## config.mk

```make
export PLATFORM = asap7
export DESIGN_NAME = multi_hand_datapath
export DESIGN_NICKNAME = d
export VERILOG_FILES = /design/src/rtl/multi_hand_datapath.sv
export SDC_FILE = /design/constraint.sdc
export NUM_CORES = 1
export LEC_CHECK = 0
export BUFFER_PORTS_ARGS = -buffer_cell BUFx4_ASAP7_75t_R
export CAP_MARGIN = 20
export CORE_MARGIN = 3
export CORE_UTILIZATION = 52
export CORNER = BC
export CTS_BUF_LIST = BUFx4_ASAP7_75t_R
export CTS_CLUSTER_DIAMETER = 20
export DETAILED_ROUTE_END_ITERATION = 10
export GPL_ROUTABILITY_DRIVEN = 0
export PLACE_DENSITY_LB_ADDON = 0.08
export SLEW_MARGIN = 5
export SYNTH_ARGS = -nofsm -noshare
export SYNTH_HDL_FRONTEND = slang
export SYNTH_SLANG_ARGS = --single-unit
```

## constraint.sdc

```tcl
# times in ps, capacitances in fF
create_clock -name clock -period 283 [get_ports clock]
set_clock_uncertainty 10 [all_clocks]
set_input_delay 56.6 -clock clock [delete_from_list [all_inputs] [get_ports clock]]
set_output_delay 56.6 -clock clock [all_outputs]
set_load 10 [all_outputs]
```

## src/rtl/multi_hand_datapath.sv

```systemverilog
// multi_hand_datapath: NUM_HANDS independent baccarat hands of up to
// MAX_CARDS cards each. A deal is routed to one hand by index. Each hand
// keeps its slots, a count that doubles as the write pointer, and a running
// modulo-10 score. The full and natural flags decode the registered state.

// One hand: slot registers, count/write pointer and running score.
module multi_hand_datapath_hand #(
  parameter int MAX_CARDS = 3,
  parameter int CNT_W     = 2
) (
  input  logic                   clock,
  input  logic                   resetb,
  input  logic                   clear_i,
  input  logic                   wr_en_i,
  input  logic [3:0]             card_i,
  output logic [MAX_CARDS*4-1:0] slots_o,
  output logic [CNT_W-1:0]       cnt_o,
  output logic [3:0]             score_o,
  output logic                   full_o,
  output logic                   natural_o
);
  logic [MAX_CARDS-1:0][3:0] slots_q, slots_d;
  logic [CNT_W-1:0]          cnt_q, cnt_d;
  logic [3:0]                score_q, score_d;
  logic [3:0]                value;
  logic [4:0]                sum;
  logic [3:0]                score_nxt;

  // Point value and next score, computed from the registered score so that
  // back-to-back deals to this hand accumulate in a single cycle each.
  always_comb begin
    value     = (card_i <= 4'd9) ? card_i : 4'd0;
    sum       = {1'b0, score_q} + {1'b0, value};
    score_nxt = (sum >= 5'd10) ? 4'(sum - 5'd10) : sum[3:0];
  end

  // Next state: clear zeroes the hand; an accepted deal fills slot[count].
  always_comb begin
    slots_d = slots_q;
    cnt_d   = cnt_q;
    score_d = score_q;
    if (clear_i) begin
      slots_d = '0;
      cnt_d   = '0;
      score_d = '0;
    end else if (wr_en_i) begin
      for (int s = 0; s < MAX_CARDS; s++)
        if (cnt_q == CNT_W'(s)) slots_d[s] = card_i;
      cnt_d   = cnt_q + CNT_W'(1);
      score_d = score_nxt;
    end
  end

  // Hand state registers.
  always_ff @(posedge clock or negedge resetb) begin
    if (!resetb) begin
      slots_q <= '0;
      cnt_q   <= '0;
      score_q <= '0;
    end else begin
      slots_q <= slots_d;
      cnt_q   <= cnt_d;
      score_q <= score_d;
    end
  end

  // The top only enables writes when the hand is not full, so the count
  // saturates at MAX_CARDS and slot 0 is never overwritten.
  assign slots_o   = slots_q;
  assign cnt_o     = cnt_q;
  assign score_o   = score_q;
  assign full_o    = (cnt_q == CNT_W'(MAX_CARDS));
  assign natural_o = (cnt_q == CNT_W'(2)) && (score_q >= 4'd8);
endmodule

// Top: deal routing, accept/reject decision, pulses and last-card register.
module multi_hand_datapath #(
  parameter int NUM_HANDS = 2,
  parameter int MAX_CARDS = 3,
  localparam int IDX_W    = (NUM_HANDS > 1) ? $clog2(NUM_HANDS) : 1,
  localparam int CNT_W    = $clog2(MAX_CARDS + 1)
) (
  input  logic                             clock,
  input  logic                             resetb,
  input  logic                             clear,
  input  logic                             deal_valid,
  input  logic [IDX_W-1:0]                 deal_hand,
  input  logic [3:0]                       new_card,
  output logic                             deal_ack,
  output logic                             deal_err,
  output logic                             err_sticky,
  output logic [NUM_HANDS*MAX_CARDS*4-1:0] cards_out,
  output logic [NUM_HANDS*CNT_W-1:0]       count_out,
  output logic [NUM_HANDS*4-1:0]           score_out,
  output logic [NUM_HANDS-1:0]             full_out,
  output logic [NUM_HANDS-1:0]             natural_out,
  output logic [3:0]                       last_card
);
  logic [NUM_HANDS-1:0] hand_sel;
  logic                 hand_ok, card_ok, tgt_full;
  logic                 accept, reject;
  logic                 ack_q, ack_d, err_q, err_d, sticky_q, sticky_d;
  logic [3:0]           last_q, last_d;

  // One-hot decode of the target hand; an out-of-range index selects none.
  for (genvar h = 0; h < NUM_HANDS; h++) begin : g_sel
    assign hand_sel[h] = (deal_hand == IDX_W'(h));
  end

  // Accept/reject decision; clear drops a concurrent deal silently.
  always_comb begin
    hand_ok  = ({1'b0, deal_hand} < (IDX_W+1)'(NUM_HANDS));
    card_ok  = (new_card != 4'd0) && (new_card <= 4'd13);
    tgt_full = |(full_out & hand_sel);
    accept   = deal_valid && !clear && hand_ok && card_ok && !tgt_full;
    reject   = deal_valid && !clear && !(hand_ok && card_ok && !tgt_full);
  end

  // Next state of the shared control registers.
  always_comb begin
    ack_d    = accept;
    err_d    = reject;
    sticky_d = clear ? 1'b0 : (sticky_q | reject);
    last_d   = clear ? 4'd0 : (accept ? new_card : last_q);
  end

  // Shared control registers; reset removes any pulse in flight at once.
  always_ff @(posedge clock or negedge resetb) begin
    if (!resetb) begin
      ack_q    <= 1'b0;
      err_q    <= 1'b0;
      sticky_q <= 1'b0;
      last_q   <= 4'd0;
    end else begin
      ack_q    <= ack_d;
      err_q    <= err_d;
      sticky_q <= sticky_d;
      last_q   <= last_d;
    end
  end

  for (genvar h = 0; h < NUM_HANDS; h++) begin : g_hand
    multi_hand_datapath_hand #(
      .MAX_CARDS (MAX_CARDS),
      .CNT_W     (CNT_W)
    ) u_hand (
      .clock     (clock),
      .resetb    (resetb),
      .clear_i   (clear),
      .wr_en_i   (accept && hand_sel[h]),
      .card_i    (new_card),
      .slots_o   (cards_out[h*MAX_CARDS*4 +: MAX_CARDS*4]),
      .cnt_o     (count_out[h*CNT_W +: CNT_W]),
      .score_o   (score_out[h*4 +: 4]),
      .full_o    (full_out[h]),
      .natural_o (natural_out[h])
    );
  end

  assign deal_ack   = ack_q;
  assign deal_err   = err_q;
  assign err_sticky = sticky_q;
  assign last_card  = last_q;
endmodule
```

==> run summary, run 1 <==
outcome: finished, final reports clean
n_diodes: 0
largest net degree at the start of global routing: 44
Initial DRT Pass Iterations: 4
Final Hold Fails: 0
Leak: 27.2 nW
RSZ-0062 raised after global routing: no
most common cell after layout, fill and taps aside: BUFx4
Post-Place Cell Area: 47.6 um2
Core Area: 68.7 um2
htree depth: 2
fin crit share: 93.4%
number of nets still failing antenna checks after routing: 0
Die Ht: 14.5 um
initial cell density of the core: 54.8%
CTS tree: built
Layout Nets: 401
clock-pin slew on the worst setup and hold paths: 19 ps
startpoint types: register
worst min-delay path class: input port to asynchronous set/reset pin
Post-Place Worst Slack: -28.3 ps
PostCTS Resize Cnt: 0
Critical Path Max Stage Delay: 50 ps
Worst R2R Start: g_hand[0].u_hand.score_o[0]$_DFFE_PN0P_
fraction of layout cells with a size suffix above 1: 40.1%
final worst setup slack: 18.6 ps
CTS Buffer Depth: 2
library cells used by synthesis: 33
dpl cells: 440
CTS Buf Count: 5
Max Slew Vio Count: 0
peak supply drop: 3120 uV
#FFs+latches synth: 43
Filler Cell Count: 375
CP max-delay cell: DFFASRHQNx1
I/O Buffers: 55
worst r2r path cells: 11
# rows: 30
CP max FO: 4
via count: 2876
register area share after synthesis: 43.3%
Peak Freq: 3780 MHz
postcts setup bufs: 0
RR Endpoint: g_hand[0].u_hand.score_o[1]$_DFFE_PN0P_
GRT overflow: 0
Worst Path Required: 312 ps
area of the multi-input gates: 17.3 um2
drt drc: 0
wire per inst: 2.04 um
routed wire length: 914 um
Syn Std Cell Area: 37.6 um2
Reg2Reg Setup Slack: 19 ps
HPWL Detailed: 729 um
first-pass GRT wire length: 1420 um
Worst-Margin Slew: 81.3 ps
Via density: 6.41
vias in the first global route: 2648
post-route insts no fill: 449
IO Count: 56
GRT Util Overall: 5.22%
synthesized area per cell: 0.136 um2
worst-path cell chain: INVx1 > NAND2x1 > AO221x1 > OA21x2 > FAx1 > BUFx3 > NOR2x1 > AND2x2 > AO21x1 > AO21x1 > OA21x2
commonest cells after routing, fill and taps aside: BUFx4, INVx1, DFFASRHQNx1, TIEHIx1
Die Span X: 14.5 um
Root Buffer: BUFx4
Crit Path Category: register to register
Fin Setup TNS: 0 ps
# clock sinks: 43
hold_buf cts: 0
synth warn: 1
fin area: 48.5 um2
fin crit period: 264 ps
PwrDens: 8930 nW/um2
Syn Inst Count: 276
Synth-to-Final Area Change: 28.8%
Max-cap violations: 0
Skew-Pair Late Insertion Delay: 42 ps
Max-slew headroom: 74.6%
final setup fails: 0
CP endpoint kind: register
die area: 210 um2
Sequential cell area: 16.3 um2
CP Data Arrival Time: 293 ps
final core area utilization: 70.6%
drt initial violations: 71
## registers in the layout, indices dropped and copies added, names as in the netlist
signal                 count
deal_ack                   1
deal_err                   1
err_sticky                 1
g_hand.u_hand.cnt_o        4
g_hand.u_hand.score_o      8
g_hand.u_hand.slots_o     24
last_card                  4
## worst max-delay path by stage
stage / from / endpoint / slack (ps)
floorplan: new_card[2] / g_hand[0].u_hand.score_o[1]$_DFFE_PN0P_ / -18
global placement: new_card[1] / g_hand[0].u_hand.score_o[1]$_DFFE_PN0P_ / -22
detailed placement: new_card[1] / g_hand[0].u_hand.score_o[1]$_DFFE_PN0P_ / -28
CTS: g_hand[0].u_hand.score_o[0]$_DFFE_PN0P_ / g_hand[0].u_hand.score_o[1]$_DFFE_PN0P_ / 10
global route: g_hand[0].u_hand.score_o[0]$_DFFE_PN0P_ / g_hand[0].u_hand.score_o[1]$_DFFE_PN0P_ / 10
finish: g_hand[0].u_hand.score_o[0]$_DFFE_PN0P_ / g_hand[0].u_hand.score_o[1]$_DFFE_PN0P_ / 19
## cells by family after synthesis
| logic type | synth area share (%) |
|---|---|
| adders and majority gates | 2.87 |
| DFF | 43.3 |
| AOI/OAI and AO/OA | 20.5 |
| buffers and inverters | 10.7 |
| and+or+nand+nor | 19.1 |
| other | 0.116 |
| xor gates and xnor gates | 3.41 |
## per-stage QoR
step / power (mW) / hold slack, ps
3_3_place_gp: 0.307 / 33.9
3_5_place_dp: 0.308 / 34.1
2_1_floorplan: 0.268 / 29.7
6_report: 0.433 / 16.7
5_1_grt: 0.448 / 14.7
4_1_cts: 0.434 / 15.9
## area by class of cell
type | count | area share, %
Clock buffer | 6 | 1.26
Tie cell | 43 | 3.88
Multi-Input combinational cell | 159 | 35.7
Sequential cell | 43 | 33.6
Tap cell | 60 | 3.61
Inverter | 54 | 4.99
Timing Repair Buffer | 82 | 16.6
Clock inverter | 2 | 0.301
## metal layers
layer / wire [um] / vias up / global-route usage [%]
M1: - / 1085 / -
M2: 296 / 1549 / 10.5
M3: 463 / 205 / 10.8
M4: 114 / 37 / 2.49
M5: 40 / 0 / 1.52
M6: 0 / 0 / 0
M7: 0 / - / 0
## power breakdown
group | internal (mW) | switching, mW
clock | 0.0542 | 0.0742
sequential | 0.145 | 0.00645
combinational | 0.0622 | 0.0910
total | 0.261 | 0.172
## synthesized netlist by cell type
cell | instances | area share, %
FAx1 | 4 | 2.2
NAND2x2 | 2 | 0.77
AO21x1 | 26 | 6.0
OR2x2 | 4 | 0.93
XNOR2x2 | 6 | 2.6
BUFx2 | 15 | 2.9
AND2x2 | 8 | 1.9
NAND3x1 | 1 | 0.43
AO211x2 | 2 | 1.2
NAND3x2 | 1 | 0.77
OR3x1 | 6 | 1.4
DFFASRHQNx1 | 43 | 43
AO31x2 | 1 | 0.62
AOI21x1 | 1 | 0.31
MAJx2 | 2 | 0.70
BUFx6f | 3 | 1.2
AND3x1 | 14 | 3.3
INVx2 | 3 | 0.46
BUFx3 | 1 | 0.23
AO22x1 | 2 | 0.70
AO221x1 | 2 | 0.77
NAND2x1 | 19 | 4.4
INVx1 | 51 | 5.9
OA211x2 | 24 | 7.4
AND4x1 | 3 | 0.81
AO32x1 | 2 | 0.62
XOR2x2 | 2 | 0.85
OA21x2 | 9 | 2.4
TIEHIx1 | 1 | 0.12
OAI21x1 | 1 | 0.31
AND5x1 | 3 | 0.93
OR4x1 | 7 | 1.9
NOR2x1 | 7 | 1.6
## worst max-delay path, delay by kind of cell, from the launching register on
family,cells,cell delay (ps)
DFF,1,50
adders and majority gates,1,40
buffers and inverters,2,32
AOI/OAI and AO/OA,5,87
and+or+nand+nor,3,40
(Power assumes the default switching activity.)
==> run 2, diff against run 1 <==
Settings changed: SYNTH_HIERARCHICAL from default to 1, SYNTH_MINIMUM_KEEP_SIZE from default to 0.
==> run summary, run 2 <==
CTS Buffer Depth: 2 (unchanged)
htree depth: 2 (unchanged)
Crit Path Category: register to register
routed wire length: 912 um (-0.22%)
Worst R2R Start: g_hand[0].u_hand/score_o[0]$_DFFE_PN0P_
Max-cap violations: 0 (unchanged)
first-pass GRT wire length: 1450 um (+2.0%)
drt drc: 0 (unchanged)
cell taking the most area after synthesis: DFFASRHQNx1
drt initial violations: 64 (-9.9%)
Syn Std Cell Area: 38.2 um2 (+1.5%)
library cells used by synthesis: 32 (-3.0%)
Largest register FFs: 24 (unchanged)
hold slack: 13.9 ps (-2.80 ps)
Die Span X: 14.6 um (+0.45%)
die area: 212 um2 (+0.91%)
Via density: 6.23 (-2.8%)
CP max FO: 5 (+1)
worst-path cell chain: OR3x1 > MAJx2 > OA21x2 > FAx1 > BUFx3 > NOR2x1 > OA211x2 > AO221x2
final core area utilization: 72.1% (+1.5 points)
CP startpoint: g_hand[0].u_hand/score_o[0]$_DFFE_PN0P_
fin crit period: 270 ps (+5.90 ps)
Fin Setup TNS: 0 ps (unchanged)
Final Hold Fails: 0 (unchanged)
initial cell density of the core: 55.3% (+0.50 points)
n_diodes: 0 (unchanged)
Worst Path Required: 302 ps (-10 ps)
Crit path buffers/inverters: 1 (-1)
clock-pin slew on the worst setup and hold paths: 19 ps (about the same)
#FFs+latches synth: 43 (unchanged)
top cells by area, synth: DFFASRHQNx1, INVx1, OA211x2
asr flop ratio synth: 100% (unchanged)
final setup fails: 0 (unchanged)
# clock sinks: 43 (unchanged)
startpoint types: register
HPWL Detailed: 724 um (-0.62%)
fin crit share: 95.5% (+2.1 points)
wire per inst: 1.92 um (-5.9%)
Post-Place Cell Area: 49.1 um2 (+3.1%)
ys flop type: DFFASRHQNx1
PostCTS Resize Cnt: 0 (unchanged)
Critical Path Max Stage Delay: 57 ps (+7 ps)
synth warn: 34 (+33)
Worst-Margin Slew: 95.2 ps (+13.9 ps)
peak supply drop: 2480 uV (-20%)
RSZ-0062 raised after global routing: no
Peak Freq: 3700 MHz (-2.2%)
Skew-Pair Late Insertion Delay: 43 ps (about the same)
GRT overflow: 0 (unchanged)
Layout Nets: 428 (+6.7%)
fraction of layout cells with a size suffix above 1: 36.3% (-3.8 points)
# rows: 30 (unchanged)
delay-heaviest family, CP: adder cells
critical path depth: 8 (-3)
hold_buf cts: 0 (unchanged)
worst r2r path cells: 8 (-3)
Filler Cell Count: 394 (+5.1%)
Synth top area share: 42.7% (-0.66 points)
worst min-delay path class: input port to asynchronous set/reset pin
fin area: 49.8 um2 (+2.8%)
CP endpoint kind: register
PwrDens: 8240 nW/um2 (-7.7%)
Synth-to-Final Area Change: 30.4%
Die Ht: 14.6 um (+0.45%)
Root Buffer: BUFx4
CP Data Arrival Time: 290 ps (-4 ps)
I/O Buffers: 55 (unchanged)
register area share after synthesis: 42.7% (-0.66 points)
most common cell after layout, fill and taps aside: BUFx4
GRT Util Overall: 5.22% (about the same)
Leak: 27.4 nW (+0.95%)
most frequent cells after synthesis: INVx1, DFFASRHQNx1, NAND2x1
CTS tree: built
largest net degree at the start of global routing: 44 (unchanged)
postcts setup bufs: 0 (unchanged)
Core Area: 69.1 um2 (+0.64%)
IO Count: 56 (unchanged)
most common cell in the netlist: INVx1
Initial DRT Pass Iterations: 2 (-2)
commonest cells after routing, fill and taps aside: BUFx4, INVx1, DFFASRHQNx1, TIEHIx1, BUFx3
via count: 2964 (+3.1%)
CTS Buf Count: 5 (unchanged)
CP max-delay cell: FAx1
Syn Inst Count: 292 (+5.8%)
number of nets still failing antenna checks after routing: 0 (unchanged)
Max-slew headroom: 70.3% (-4.3 points)
synthesized area per cell: 0.131 um2 (-4.0%)
Max Slew Vio Count: 0 (unchanged)
outcome: finished, final reports clean
vias in the first global route: 2751 (+3.9%)
-- run 2: cell count changes after synthesis, moves of 4 or more --
cell,previous run,this run
AND3x1,14,21
AO21x1,26,17
AO21x2,0,4
AOI21x1,1,5
BUFx2,15,2
INVx1,51,59
NAND2x1,19,24
NOR2x1,7,13
OR2x2,4,0
OR3x1,6,18
XNOR2x2,6,2
-- run 2: per-stage QoR --
stage	total power [mW]	cells	worst slack (ps)
after floorplan	0.237	332	2.80
after global placement	0.281	468	-21.2
after detailed placement	0.282	468	-26.1
after CTS	0.412	476	14.1
after global routing	0.423	476	5.48
final	0.411	476	12.7
-- run 2: worst paths after layout --
check | end | slack, ps
max | g_hand[0].u_hand/score_o[2]$_DFFE_PN0P_ | 13
min | g_hand[1].u_hand/slots_o[3]$_DFFE_PN0P_ | 14
min reg2reg | g_hand[0].u_hand/slots_o[11]$_DFFE_PN0P_ | 38
max reg2reg | g_hand[0].u_hand/score_o[2]$_DFFE_PN0P_ | 13
max in group asynchronous | g_hand[0].u_hand/score_o[2]$_DFFE_PN0P_ | 229
min in group clock | deal_err$_DFF_PN0_ | 21
-- run 2: cell families after synthesis --
logic type,synth area share [%]
XOR/XNOR,2.67
AND/OR/NAND/NOR,23.0
other,0.343
buffers and inverters,10.3
flip-flops,42.7
adder cells (fa/ha/maj),2.82
AO/OA/AOI/OAI,18.2
-- run 2: metal layers --
layer	vias to the layer above	GRT usage (%)	wire [um]
M1	1146	-	-
M2	1604	10.9	311
M4	33	3.35	138
M5	0	0.959	19
M3	181	10.3	443
M7	-	0	0
M6	0	0	0
-- run 2: cell type report --
class                      instances  area, um2  area share, %
multi-input combinational        172       17.9           35.8
sequential                        43       16.3           32.7
timing repair buffer              86       8.38           16.8
inverter                          64       2.90           5.82
tie                               43       1.88           3.77
tap                               60       1.75           3.51
clock buffer                       6      0.612           1.23
clock inverter                     2      0.146          0.293
-- run 2: power breakdown --
part	switching, mW	total (mW)	internal [mW]
clock network	0.0786	0.133	0.0543
registers	0.00682	0.149	0.142
logic	0.0796	0.129	0.0495
==> run 3, diff against run 2 <==
==> constraint.sdc (replaced) <==
# times in ps, capacitances in fF
create_clock -name clock -period 283 [get_ports clock]
set_clock_uncertainty 10 [all_clocks]
set_input_delay 42.45 -clock clock [delete_from_list [all_inputs] [get_ports clock]]
set_output_delay 42.45 -clock clock [all_outputs]
set_load 10 [all_outputs]
==> run summary, run 3 (same netlist as run 2, synthesis figures left out) <==
peak supply drop: 3010 uV (+21%)
internal power: 0.238 mW (-3.1%)
Comb pwr share: 31.3% (-0.2 points)
drt initial violations: 65 (+1.6%)
HPWL Detailed: 713 um (-1.6%)
IO Count: 56 (unchanged)
# rows: 30 (unchanged)
drt drc: 0 (unchanged)
fin crit period: 271 ps (+0.640 ps)
CTS Buf Count: 5 (unchanged)
Largest register FFs: 24 (unchanged)
postcts setup bufs: 0 (unchanged)
CTS Buffer Depth: 2 (unchanged)
CP max FO: 5 (unchanged)
most common cell after layout, fill and taps aside: BUFx4
GRT Util Overall: 5.11% (-0.11 points)
worst min-delay path class: input port to asynchronous set/reset pin
clock power share: 32.0% (-0.4 points)
area of the multi-input gates: 17.9 um2 (unchanged)
final setup fails: 0 (unchanged)
clock-pin slew on the worst setup and hold paths: 20 ps (about the same)
Peak Freq: 3690 MHz (-0.24%)
first-pass GRT wire length: 1400 um (-3.2%)
Final Hold Fails: 1 (+1)
final core area utilization: 71.4% (-0.74 points)
Sequential cell area: 16.3 um2 (unchanged)
switching share of power: 41.1% (+0.91 points)
wire per inst: 1.88 um (-1.8%)
commonest cells after routing, fill and taps aside: BUFx4, INVx1, DFFASRHQNx1, TIEHIx1, BUFx3
Worst-Margin Slew: 97.1 ps (+1.96 ps)
outcome: complete, but fails checks
via count: 2927 (-1.2%)
Initial DRT Pass Iterations: 4 (+2)
Crit Path Category: register to register
Root Buffer: BUFx4
vias in the first global route: 2672 (-2.9%)
CTS tree: built
routed wire length: 886 um (-2.9%)
Synth-to-Final Area Change: 29.1%
Worst Path Required: 303 ps (about the same)
fin crit share: 95.7% (+0.23 points)
Leak: 27.0 nW (-1.7%)
sequential share of power: 36.8% (+0.6 points)
die area: 212 um2 (unchanged)
Max Slew Vio Count: 0 (unchanged)
n_diodes: 0 (unchanged)
initial cell density of the core: 55.3% (unchanged)
I/O Buffers: 55 (unchanged)
CP endpoint kind: register
Core Area: 69.1 um2 (unchanged)
Die Ht: 14.6 um (unchanged)
startpoint types: register
Max-cap violations: 0 (unchanged)
PostCTS Resize Cnt: 0 (unchanged)
Die Span X: 14.6 um (unchanged)
hold_buf cts: 0 (unchanged)
PwrDens: 8190 nW/um2 (-0.64%)
Layout Nets: 423 (-1.2%)
switching power: 0.166 mW (+0.57%)
Max-slew headroom: 69.6% (-0.61 points)
fraction of layout cells with a size suffix above 1: 35.5% (-0.77 points)
hold slack: -1.66 ps (-15.6 ps)
CP Data Arrival Time: 291 ps (+2 ps)
Via density: 6.21 (-0.20%)
htree depth: 2 (unchanged)
largest net degree at the start of global routing: 44 (unchanged)
violated checks: negative hold slack
# clock sinks: 43 (unchanged)
number of nets still failing antenna checks after routing: 0 (unchanged)
GRT overflow: 0 (unchanged)
RSZ-0062 raised after global routing: no
Filler Cell Count: 394 (unchanged)
Skew-Pair Late Insertion Delay: 43 ps (about the same)
run 3: cell count changes in the layout (fill, tap and decap cells not counted), sizes merged:
cell	delta
BUF	-6
INV	+1
run 3: critical path: stages, from the launching register on:
cell and delay [ps]:
DFFASRHQNx1 53, OR3x1 26, MAJx2 20, OA21x2 18, FAx1 57, INVx1 17, AND2x2 17, OA211x2 20
OA31x2 20
run 3: final timing paths:
path	startpoint	endpoint	slack [ps]	depth (start not counted)
worst min register to register	g_hand[0].u_hand/slots_o[10]$_DFFE_PN0P_	g_hand[0].u_hand/slots_o[10]$_DFFE_PN0P_	38	2
worst min-delay path	resetb	g_hand[1].u_hand/slots_o[3]$_DFFE_PN0P_	-2	1
max in group asynchronous	resetb	g_hand[0].u_hand/score_o[1]$_DFFE_PN0P_	243	1
worst max-delay path	g_hand[0].u_hand/score_o[0]$_DFFE_PN0P_	g_hand[0].u_hand/score_o[3]$_DFFE_PN0P_	12	8
min in group clock	deal_valid	deal_err$_DFF_PN0_	5	3
worst max register to register	g_hand[0].u_hand/score_o[0]$_DFFE_PN0P_	g_hand[0].u_hand/score_o[3]$_DFFE_PN0P_	12	8
run 3: power by group through the flow:
stage	clock, mW	combinational [mW]	sequential [mW]
global placement	0	0.126	0.153
CTS	0.131	0.127	0.148
floorplan	0	0.0842	0.152
global route	0.137	0.132	0.149
detailed placement	0	0.127	0.153
finish	0.129	0.126	0.148
run 3: through the flow:
stage          total power [mW]  instance area (um2)  setup TNS (ps)  setup slack, ps  instances
6_report                  0.404                 49.3               0             12.1        471
5_1_grt                   0.418                 49.3               0             4.25        471
4_1_cts                   0.406                 49.3               0             13.3        471
3_5_place_dp              0.279                 48.6           -37.6            -10.7        463
3_3_place_gp              0.278                 48.6           -22.9            -8.32        463
2_1_floorplan             0.237                 40.0               0             2.80        332
run 3: layout make-up:
type | count | area share, %
multi-input combinational | 172 | 36.2
sequential | 43 | 33.0
timing repair buffer | 81 | 16.0
inverter | 64 | 5.88
tie | 43 | 3.81
tap | 60 | 3.55
clock buffer | 5 | 1.03
clock inverter | 3 | 0.473
run 3: per-layer routing:
metal	global-route usage, %	routed length (um)	vias to the layer above
M5	0.903	20	0
M1	-	-	1135
M6	0	0	0
M2	10.7	301	1595
M4	3.48	141	28
M3	9.87	422	169
M7	0	0	-
